### src/rtl/spi_controller_if.sv
// Request/response and pin bundle for spi_controller.
// master = requester side, slave = the controller itself.
interface spi_controller_if;
  logic       start;
  logic       write;
  logic [6:0] addr;
  logic [7:0] data;
  logic       ready;
  logic       done;
  logic       err;
  logic       nCS;
  logic       SCLK;
  logic       COPI;

  modport master (
    output start, write, addr, data,
    input  ready, done, err, nCS, SCLK, COPI
  );

  modport slave (
    input  start, write, addr, data,
    output ready, done, err, nCS, SCLK, COPI
  );
endinterface

### src/rtl/spi_controller.sv
// Mode-0, MSB-first SPI writer for 16-bit {write, addr, data} frames.
// Optional feature macro: SPI_CONTROLLER_ADDR_FILTER_EN (drop reads / out-of-map addresses).
module spi_controller #(
  parameter int unsigned CLK_DIV = 4,
  parameter int unsigned CS_GAP  = 8
) (
  input logic             i_clk,
  input logic             i_rst,
  spi_controller_if.slave bus
);

  if (CLK_DIV < 4) begin : g_bad_div
    $error("spi_controller: CLK_DIV must be >= 4");
  end

  localparam int unsigned CntMax = (CLK_DIV > CS_GAP) ? CLK_DIV : CS_GAP;
  localparam int unsigned CntW   = $clog2(CntMax + 1);
  localparam logic [CntW-1:0] DivLast = CntW'(CLK_DIV - 1);
  localparam logic [CntW-1:0] GapLast = CntW'((CS_GAP == 0) ? 0 : CS_GAP - 1);

  typedef enum logic [2:0] {StIdle, StSetup, StShift, StHold, StGap, StReject} state_e;

  state_e          r_state, w_state_d;
  logic [CntW-1:0] r_cnt, w_cnt_d;
  logic [4:0]      r_rises, w_rises_d;
  logic [15:0]     r_shift, w_shift_d;
  logic            r_ncs, w_ncs_d;
  logic            r_sclk, w_sclk_d;
  logic            r_copi, w_copi_d;
  logic            r_ready, w_ready_d;
  logic            r_done, w_done_d;
  logic            r_err, w_err_d;

  logic       w_accept, w_drop, w_div_hit, w_gap_hit;
  logic [4:0] w_rises_inc;

  assign w_accept    = bus.start && r_ready;
  assign w_div_hit   = (r_cnt == DivLast);
  assign w_gap_hit   = (r_cnt == GapLast);
  assign w_rises_inc = (r_rises == 5'd16) ? 5'd16 : r_rises + 5'd1;

`ifdef SPI_CONTROLLER_ADDR_FILTER_EN
  assign w_drop = !bus.write || (bus.addr > 7'h04);
`else
  assign w_drop = 1'b0;
`endif

  always_ff @(posedge i_clk) begin
    if (i_rst) begin
      r_state <= StIdle;
      r_cnt   <= '0;
      r_rises <= '0;
      r_shift <= '0;
      r_ncs   <= 1'b1;
      r_sclk  <= 1'b0;
      r_copi  <= 1'b0;
      r_ready <= 1'b1;
      r_done  <= 1'b0;
      r_err   <= 1'b0;
    end else begin
      r_state <= w_state_d;
      r_cnt   <= w_cnt_d;
      r_rises <= w_rises_d;
      r_shift <= w_shift_d;
      r_ncs   <= w_ncs_d;
      r_sclk  <= w_sclk_d;
      r_copi  <= w_copi_d;
      r_ready <= w_ready_d;
      r_done  <= w_done_d;
      r_err   <= w_err_d;
    end
  end

  always_comb begin
    w_state_d = r_state;
    case (r_state)
      StIdle:   if (w_accept) w_state_d = w_drop ? StReject : StSetup;
      StSetup:  if (w_div_hit) w_state_d = StShift;
      StShift:  if (w_div_hit && r_sclk && (r_rises == 5'd16)) w_state_d = StHold;
      StHold:   if (w_div_hit) w_state_d = StGap;
      StGap:    if (w_gap_hit) w_state_d = StIdle;
      StReject: w_state_d = StIdle;
      default:  w_state_d = StIdle;
    endcase
  end

  always_comb begin
    w_cnt_d   = r_cnt + CntW'(1);
    w_rises_d = r_rises;
    w_shift_d = r_shift;
    w_ncs_d   = r_ncs;
    w_sclk_d  = r_sclk;
    w_copi_d  = r_copi;
    w_ready_d = r_ready;
    w_done_d  = 1'b0;
    w_err_d   = 1'b0;
    // Counter restarts on every state change and on every SCLK edge.
    if ((w_state_d != r_state) || (r_state == StIdle) || (r_state == StReject) ||
        ((r_state == StShift) && w_div_hit)) begin
      w_cnt_d = '0;
    end
    case (r_state)
      StIdle: begin
        if (w_accept) begin
          w_ready_d = 1'b0;
          w_rises_d = '0;
          if (w_drop) begin
            w_err_d = 1'b1;
          end else begin
            w_shift_d = {bus.write, bus.addr, bus.data};
            w_ncs_d   = 1'b0;
            w_copi_d  = bus.write;
          end
        end
      end
      StSetup: begin
        if (w_div_hit) begin
          w_sclk_d  = 1'b1;
          w_rises_d = w_rises_inc;
        end
      end
      StShift: begin
        if (w_div_hit) begin
          w_sclk_d = !r_sclk;
          if (!r_sclk) begin
            w_rises_d = w_rises_inc;
          end else if (r_rises == 5'd16) begin
            w_copi_d = 1'b0;
          end else begin
            w_shift_d = {r_shift[14:0], 1'b0};
            w_copi_d  = r_shift[14];
          end
        end
      end
      StHold:   if (w_div_hit) w_ncs_d = 1'b1;
      StGap: begin
        if (w_gap_hit) begin
          w_done_d  = 1'b1;
          w_ready_d = 1'b1;
        end
      end
      StReject: w_ready_d = 1'b1;
      default:  w_ready_d = 1'b1;
    endcase
  end

  assign bus.ready = r_ready;
  assign bus.done  = r_done;
  assign bus.err   = r_err;
  assign bus.nCS   = r_ncs;
  assign bus.SCLK  = r_sclk;
  assign bus.COPI  = r_copi;

endmodule

### src/flat_wrapper.sv
// flat-port wrapper written by rule: the top's interface ports become plain ports
module spi_controller_flat 
#(
  parameter int unsigned CLK_DIV = 4,
  parameter int unsigned CS_GAP  = 8
)
  (i_clk, i_rst, bus_start, bus_write, bus_addr, bus_data, bus_ready, bus_done, bus_err, bus_nCS, bus_SCLK, bus_COPI);
  spi_controller_if bus_i ();
  input logic i_clk;
  input logic i_rst;
  input wire logic [$bits(bus_i.start)-1:0] bus_start;
  input wire logic [$bits(bus_i.write)-1:0] bus_write;
  input wire logic [$bits(bus_i.addr)-1:0] bus_addr;
  input wire logic [$bits(bus_i.data)-1:0] bus_data;
  output wire logic [$bits(bus_i.ready)-1:0] bus_ready;
  output wire logic [$bits(bus_i.done)-1:0] bus_done;
  output wire logic [$bits(bus_i.err)-1:0] bus_err;
  output wire logic [$bits(bus_i.nCS)-1:0] bus_nCS;
  output wire logic [$bits(bus_i.SCLK)-1:0] bus_SCLK;
  output wire logic [$bits(bus_i.COPI)-1:0] bus_COPI;
  assign bus_i.start = bus_start;
  assign bus_i.write = bus_write;
  assign bus_i.addr = bus_addr;
  assign bus_i.data = bus_data;
  assign bus_ready = bus_i.ready;
  assign bus_done = bus_i.done;
  assign bus_err = bus_i.err;
  assign bus_nCS = bus_i.nCS;
  assign bus_SCLK = bus_i.SCLK;
  assign bus_COPI = bus_i.COPI;
  spi_controller #(.CLK_DIV(CLK_DIV), .CS_GAP(CS_GAP)) u_core (.i_clk(i_clk), .i_rst(i_rst), .bus(bus_i));
endmodule
### config.mk
export PLATFORM = ihp-sg13g2
export DESIGN_NAME = spi_controller_flat
export DESIGN_NICKNAME = d
export VERILOG_FILES = /design/src/rtl/spi_controller_if.sv /design/src/rtl/spi_controller.sv /design/src/flat_wrapper.sv
export SDC_FILE = /design/constraint.sdc
export NUM_CORES = 1
export LEC_CHECK = 0
export BUFFER_PORTS_ARGS = -buffer_cell sg13g2_buf_4
export CORE_UTILIZATION = 50
export CTS_BUF_LIST = sg13g2_buf_4
export DETAILED_ROUTE_END_ITERATION = 8
export GPL_TIMING_DRIVEN = 0
export MAX_ROUTING_LAYER = Metal4
export PLACE_DENSITY_LB_ADDON = 0.25
export REMOVE_ABC_BUFFERS = 1
export SLEW_MARGIN = 10
export SYNTH_ARGS = -nofsm -noshare
export SYNTH_HDL_FRONTEND = slang
export SYNTH_SLANG_ARGS = --single-unit
### constraint.sdc
create_clock -name i_clk -period 1.35 [get_ports i_clk]
set_clock_uncertainty 0.15 [all_clocks]
set_input_delay 0.2025 -clock i_clk [delete_from_list [all_inputs] [get_ports i_clk]]
set_output_delay 0.2025 -clock i_clk [all_outputs]
set_load 0.01 [all_outputs]
==> flow_metrics.py, run 1 <==
metrics = {
    "synthesis": {
        "synth_area_um2": 3349,
        "yosys_register_bits": 32,
        "synth_top_area_frac": 0.4680,
        "synth_cells": 189,
        "ys.warnings.count": 1,
        "syn_area_per_cell_um2": 17.72,
        "synth_area_leader_cell": "dfrbpq_1",
        "ys_types": 38,
        "ys_seq_area_frac": 0.4680,
        "synthTopCellsByArea": "dfrbpq_1 (47%), mux2_1 (7.0%), nor2_1 (6.3%)",
    },
    "route": {
        "via_count": 1497,
        "antenna_left": 0,
        "post_drt_wl_per_cell_um": 21.00,
        "drc": 0,
        "drt_pass1_iterations": 4,
        "drt-initial-drc-count": 95,
        "vias_per_cell": 5.649,
        "wl_um": 5565,
    },
    "critical_path": {
        "start_kind": "flip-flop",
        "critPathCapture": "u_core.r_shift[0]$_SDFFE_PP0P_",
        "crit_start": "u_core.r_state[2]$_SDFF_PP0_",
        "crit_type": "reg2reg",
        "required_ps": 1300,
        "crit_fanout": 7,
        "r2r-start": "u_core.r_state[2]$_SDFF_PP0_",
        "r2r_end": "u_core.r_shift[0]$_SDFFE_PP0P_",
        "rrSetupSlack_ps": -10,
        "end_kind": "flip-flop",
        "crit_arrival_ps": 1310,
        "r2r_cells": 7,
    },
    "clock_network": {
        "cts_hold_buf": 0,
        "cts_max_path_buffers": 2,
        "clock-root-buffer": "buf_4",
        "cts.sinks": 32,
        "cts_tree": "built",
        "cts_htree_levels": 3,
        "clk_pin_slew_worst_paths_ps": 40,
        "insertion_delay_ps": 220,
        "cts_buffers": 9,
    },
    "global_routing": {
        "globalRoutemetal2Util": 0.1434,
        "first_global_vias": 1582,
        "gr-usage-metal4": 0,
        "use_metal3": 0.09016,
        "grt_antenna_before_repair": 0,
        "top_usage_layer": "Metal2",
        "grt_max_degree": 9,
        "track_usage": 0.07913,
        "grt_pass1_wl_um": 8697,
        "overflow": 0,
    },
    "outcome": {
        "status": "complete, but fails checks",
        "violations": "setup timing",
    },
    "floorplanning": {
        "num_rows": 21,
        "die_y_um": 116.8,
        "die_area_um2": 13650,
        "ios": 25,
        "die_w_um": 116.8,
        "coreArea_um2": 6439,
        "taps": 0,
        "start_util": 0.5201,
    },
    "timing": {
        "layout_min_cycle_time_ps": 1363,
        "maxSlewViolCount": 0,
        "worst_pin_slew_ps": 303.7,
        "slew_headroom": 0.8789,
        "fin_ws_ps": -13.36,
        "max_freq_mhz": 733.5,
        "finalSetupViolCount": 7,
        "finalCritPeriodShare": 1.010,
        "rsz0062_at_grt": "yes",
        "drv_fanout": 0,
        "hold_viol": 0,
        "hold_ws_ps": 82.32,
    },
    "placement": {
        "io_buffer_count": 23,
        "hpwl_um": 3944,
        "gp_congestion": 0.5831,
    },
    "final_layout": {
        "multiInputGateArea_um2": 1673,
        "final_cell_mix": "buf_4 (36), tiehi (32), dfrbpq_1 (27)",
        "final_layout_size_suffix_gt1_frac": 0.3774,
        "fillCellCount": 317,
        "regArea_um2": 1577,
        "fin_nets": 286,
        "final_common_cell": "buf_4",
        "area_growth_pct": 26.54,
        "insertedDiodeCount": 0,
    },
    "hold_path": {
        "min_path_type": "in2reg",
        "holdPathStages": 4,
    },
    "power": {
        "p_total_mw": 2.085,
        "powerDensity_nw_per_um2": 491.9,
        "ir_drop_mv": 3.513,
        "leakage_nw": 165.0,
    },
    "run": {
        "cap_violations": 0,
    },
}
==> cells by family (layout without fill, tap and decap cells) <==
| group | after synthesis | in the layout | synth area share |
|---|---|---|---|
| and+or+nand+nor | 95 | 95 | 0.2871 |
| DFF | 32 | 32 | 0.4680 |
| AOI/OAI and AO/OA | 27 | 27 | 0.07908 |
| muxes | 15 | 15 | 0.08234 |
| buffers and inverters | 14 | 59 | 0.06176 |
| xor gates and xnor gates | 4 | 4 | 0.01733 |
| other | 2 | 33 | 0.004334 |
==> cells in the mapped netlist <==
cell type and count:
a21o_1 2, a21oi_1 13, a21oi_2 1, a221oi_1 1
a22oi_1 1, and3_1 1, buf_1 1, buf_16 1
buf_2 2, buf_4 3, buf_8 3, dfrbpq_1 32
inv_1 4, mux2_1 13, mux2_2 2, nand2_1 4
nand2_2 1, nand2b_1 4, nand2b_2 1, nand3_1 5
nand3b_1 5, nand4_1 2, nor2_1 29, nor2_2 10
nor2b_1 3, nor3_1 7, nor3_2 9, nor4_1 3
nor4_2 1, o21ai_1 9, or2_1 1, or2_2 5
or3_1 3, or4_1 1, tiehi 1, tielo 1
xnor2_1 2, xor2_1 2
==> timing repair <==
item                       CTS  global route
pin swaps                    4            23
resized for setup           12            34
setup buffers                5             7
setup endpoints to repair   18            23
==> through the flow <==
step	cells	setup slack, ps	TNS, ps	area, µm²	util
global placement	233	-539.3	-9176	3723	0.5782
floorplan	210	-211.4	-3304	3389	-
CTS	258	4.719	0	4012	0.6230
global route	265	-86.55	-1041	4238	0.6582
detailed placement	246	-391.4	-4229	3818	0.5928
finish	265	-13.36	-56.24	4238	0.6582
==> sequential cells by signal, indices dropped and copies added, names as in the netlist <==
register and flops:
u_core.r_shift 15, u_core.r_rises 5, u_core.r_cnt 4, u_core.r_state 3, u_core.bus.COPI 1, u_core.bus.SCLK 1
u_core.bus.done 1, u_core.bus.nCS 1, u_core.bus.ready 1
==> per-layer routing <==
layer	up-vias	wire, µm	part of all wire
Metal4	0	187	0.034
Metal1	797	-	-
Metal3	43	2396	0.43
Metal5	-	0	0
Metal2	657	2981	0.54
==> where the power goes <==
| group | switching [mW] | internal [mW] |
|---|---|---|
| Combinational | 0.117 | 0.124 |
| Clock | 0.227 | 0.243 |
| Sequential | 0.0259 | 1.35 |
| Total | 0.369 | 1.72 |
==> worst min-delay path by stage <==
stage | end | start | slack, ps
final | u_core.bus.ready$_SDFFE_PP1P_ | bus_start | 80
after global routing | u_core.bus.ready$_SDFFE_PP1P_ | bus_start | 80
after CTS | u_core.bus.ready$_SDFFE_PP1P_ | bus_start | 70
after detailed placement | u_core.r_cnt[3]$_SDFF_PP0_ | u_core.r_cnt[3]$_SDFF_PP0_ | 150
after global placement | u_core.r_rises[4]$_SDFFE_PP0P_ | u_core.r_rises[4]$_SDFFE_PP0P_ | 140
after floorplan | u_core.bus.COPI$_SDFFE_PP0P_ | i_rst | 110
==> layout make-up <==
class / instances / area share
Multi-Input combinational cell: 141 / 0.3947
Sequential cell: 32 / 0.3720
Timing Repair Buffer: 46 / 0.1408
Tie cell: 33 / 0.05651
Clock buffer: 9 / 0.03082
Inverter: 4 / 0.005137
==> worst max-delay path, cell delays in order (launching register included) <==
cell and delay [ps]:
dfrbpq_2 190, buf_8 80, or2_2 140, or4_1 260
a21o_2 170, buf_4 110, a22oi_1 90, nor2_1 50
(Power assumes the default switching activity.)
==> run 2: changes to the inputs <==
--- a/config.mk
+++ b/config.mk
@@ -12,6 +12,7 @@
 export GPL_TIMING_DRIVEN = 0
 export MAX_ROUTING_LAYER = Metal4
 export PLACE_DENSITY_LB_ADDON = 0.25
+export RECOVER_POWER = 25
 export REMOVE_ABC_BUFFERS = 1
 export SLEW_MARGIN = 10
 export SYNTH_ARGS = -nofsm -noshare
==> run 2 against run 1 <==
Effect of this change: the run still ends with setup timing unresolved; critical path type unchanged; clock power about the same; sequential cell count unchanged; count of clock-buffer cells in the layout unchanged; total power decreased by 0.16%; largest cell class unchanged; maximum frequency about the same.
==> flow_metrics.py, run 2 (synthesized netlist as in run 1, its figures left out) <==
metrics = {
    "outcome": {
        "status": "complete, but fails checks",
        "violations": "setup timing",
    },
    "global_routing": {
        "track_usage": 0.07913,
        "grt_pass1_wl_um": 8697,
        "overflow": 0,
        "grt_antenna_before_repair": 0,
        "grt_max_degree": 9,
        "first_global_vias": 1582,
    },
    "route": {
        "maxUsedRoutingLayer": "Metal4",
        "post_drt_wl_per_cell_um": 21.05,
        "wl_um": 5578,
        "antenna_left": 0,
        "drc": 0,
        "vias_per_cell": 5.653,
        "route.metal4.wl_um": 157,
        "drt-initial-drc-count": 93,
        "drt_pass1_iterations": 4,
        "wl_metal3_um": 2428,
        "drt-metal2-wl_um": 2992,
        "via_count": 1498,
    },
    "critical_path": {
        "crit_arrival_ps": 1310,
        "crit_fanout": 7,
        "cp_num_cells": 7,
        "path_cells": "buf_8, or2_2, or4_1, a21o_2, buf_4, a22oi_1, nor2_1",
        "r2r_end": "u_core.r_shift[0]$_SDFFE_PP0P_",
        "rrSetupSlack_ps": -10,
        "start_kind": "flip-flop",
        "end_kind": "flip-flop",
        "crit_start": "u_core.r_state[2]$_SDFF_PP0_",
        "slowest_delay_ps": 260,
        "critPathCapture": "u_core.r_shift[0]$_SDFFE_PP0P_",
        "required_ps": 1300,
        "r2r_cells": 7,
        "crit_type": "reg2reg",
        "cp_num_buf_inv": 2,
        "r2r-start": "u_core.r_state[2]$_SDFF_PP0_",
        "crit_family": "simple AND/OR/NAND/NOR gates",
        "worst_path_max_delay_cell": "or4_1",
    },
    "placement": {
        "gp_congestion": 0.5831,
        "dp_cells": 246,
        "io_buffer_count": 23,
        "hpwl_um": 3944,
        "placed_cell_area_um2": 3818,
    },
    "timing": {
        "finalSetupViolCount": 7,
        "maxSlewViolCount": 0,
        "worst_pin_slew_ps": 304.7,
        "hold_viol": 0,
        "slew_headroom": 0.8785,
        "fin_ws_ps": -12.48,
        "rsz0062_at_grt": "yes",
        "max_freq_mhz": 734.0,
        "finalCritPeriodShare": 1.009,
        "drv_fanout": 0,
        "layout_min_cycle_time_ps": 1362,
    },
    "clock_network": {
        "cts_tree": "built",
        "cts.sinks": 32,
        "cts_hold_buf": 0,
        "cts_htree_levels": 3,
        "insertion_delay_ps": 220,
        "clock-root-buffer": "buf_4",
        "cts_buffers": 9,
        "cts_max_path_buffers": 2,
        "clk_pin_slew_worst_paths_ps": 40,
    },
    "floorplanning": {
        "num_rows": 21,
        "die_w_um": 116.8,
        "die_y_um": 116.8,
        "ios": 25,
        "start_util": 0.5201,
        "die_area_um2": 13650,
        "taps": 0,
        "coreArea_um2": 6439,
    },
    "final_layout": {
        "final_layout_size_suffix_gt1_frac": 0.3623,
        "fin_cells": 265,
        "area_growth_pct": 26.33,
        "final_cell_mix": "buf_4 (32), tiehi (32), dfrbpq_1 (27)",
        "largestRegisters": "u_core.r_shift: 15 flops, u_core.r_rises: 5 flops, u_core.r_cnt: 4 flops",
        "largest_register_ffs": 15,
        "insertedDiodeCount": 0,
        "postLayoutCellArea_um2": 4231,
        "fin_nets": 286,
        "largest_register": "u_core.r_shift",
    },
    "hold_path": {
        "hold_start": "bus_start",
        "holdPathStages": 4,
        "min_path_type": "in2reg",
    },
    "power": {
        "ir_drop_mv": 3.948,
        "leakage_nw": 164.7,
        "powerDensity_nw_per_um2": 491.9,
    },
    "run": {
        "cap_violations": 0,
    },
}
==> run 2: cell types whose count changed in the layout (fill, tap and decap cells not counted) <==
| cell | previous run | this run |
|---|---|---|
| buf_1 | 14 | 15 |
| buf_4 | 36 | 32 |
| dlygate4sd2_1 | 0 | 3 |
==> run 2: cell type report <==
type / count / area (µm²)
repair buffers: 46 / 589.7
clock buffers: 9 / 130.6
tie cells: 33 / 239.5
inverters: 4 / 21.77
fillers: 318 / 2208
flip-flops and latches: 32 / 1577
multi-input cells: 141 / 1673
==> run 2: stage by stage <==
stage / total power, mW / hold slack, ps / setup TNS [ps] / setup slack, ps / utilization
finish: 2.081 / 83.39 / -45.86 / -12.48 / 0.6571
global route: 2.158 / 81.10 / -1041 / -86.55 / 0.6571
global placement: 1.568 / 144.5 / -9176 / -539.3 / 0.5782
detailed placement: 1.580 / 153.2 / -4229 / -391.4 / 0.5928
CTS: 2.056 / 71.53 / 0 / 4.719 / 0.6230
floorplan: 1.498 / 105.2 / -3304 / -211.4 / -
==> run 2: worst min-delay path, cell delays in order <==
cell and delay, ps:
buf_4 60, nand3_1 40, o21ai_1 50, nand2b_1 40
==> run 2: how the worst min path moves through the flow <==
stage	slack [ps]	endpoint
2_1_floorplan	110	u_core.bus.COPI$_SDFFE_PP0P_
3_3_place_gp	140	u_core.r_rises[4]$_SDFFE_PP0P_
3_5_place_dp	150	u_core.r_cnt[3]$_SDFF_PP0_
4_1_cts	70	u_core.bus.ready$_SDFFE_PP1P_
5_1_grt	80	u_core.bus.ready$_SDFFE_PP1P_
6_report	80	u_core.bus.ready$_SDFFE_PP1P_
==> run 2: metal layers <==
metal,vias to the layer above,global-route usage
Metal3,40,0.09016
Metal4,0,0
Metal1,798,-
Metal2,660,0.1434
Metal5,-,-
==> run 2: where the power goes <==
| group | switching, mW | total, mW | internal [mW] |
|---|---|---|---|
| registers | 0.0254 | 1.37 | 1.35 |
| clock network | 0.226 | 0.470 | 0.243 |
| logic | 0.117 | 0.238 | 0.121 |
==> run 2: repair_timing <==
item / in CTS / in global routing
gates cloned: 0 / 0
pin swaps: 4 / 23
resized for setup: 12 / 34
setup buffers: 5 / 7
setup endpoints to repair: 18 / 23
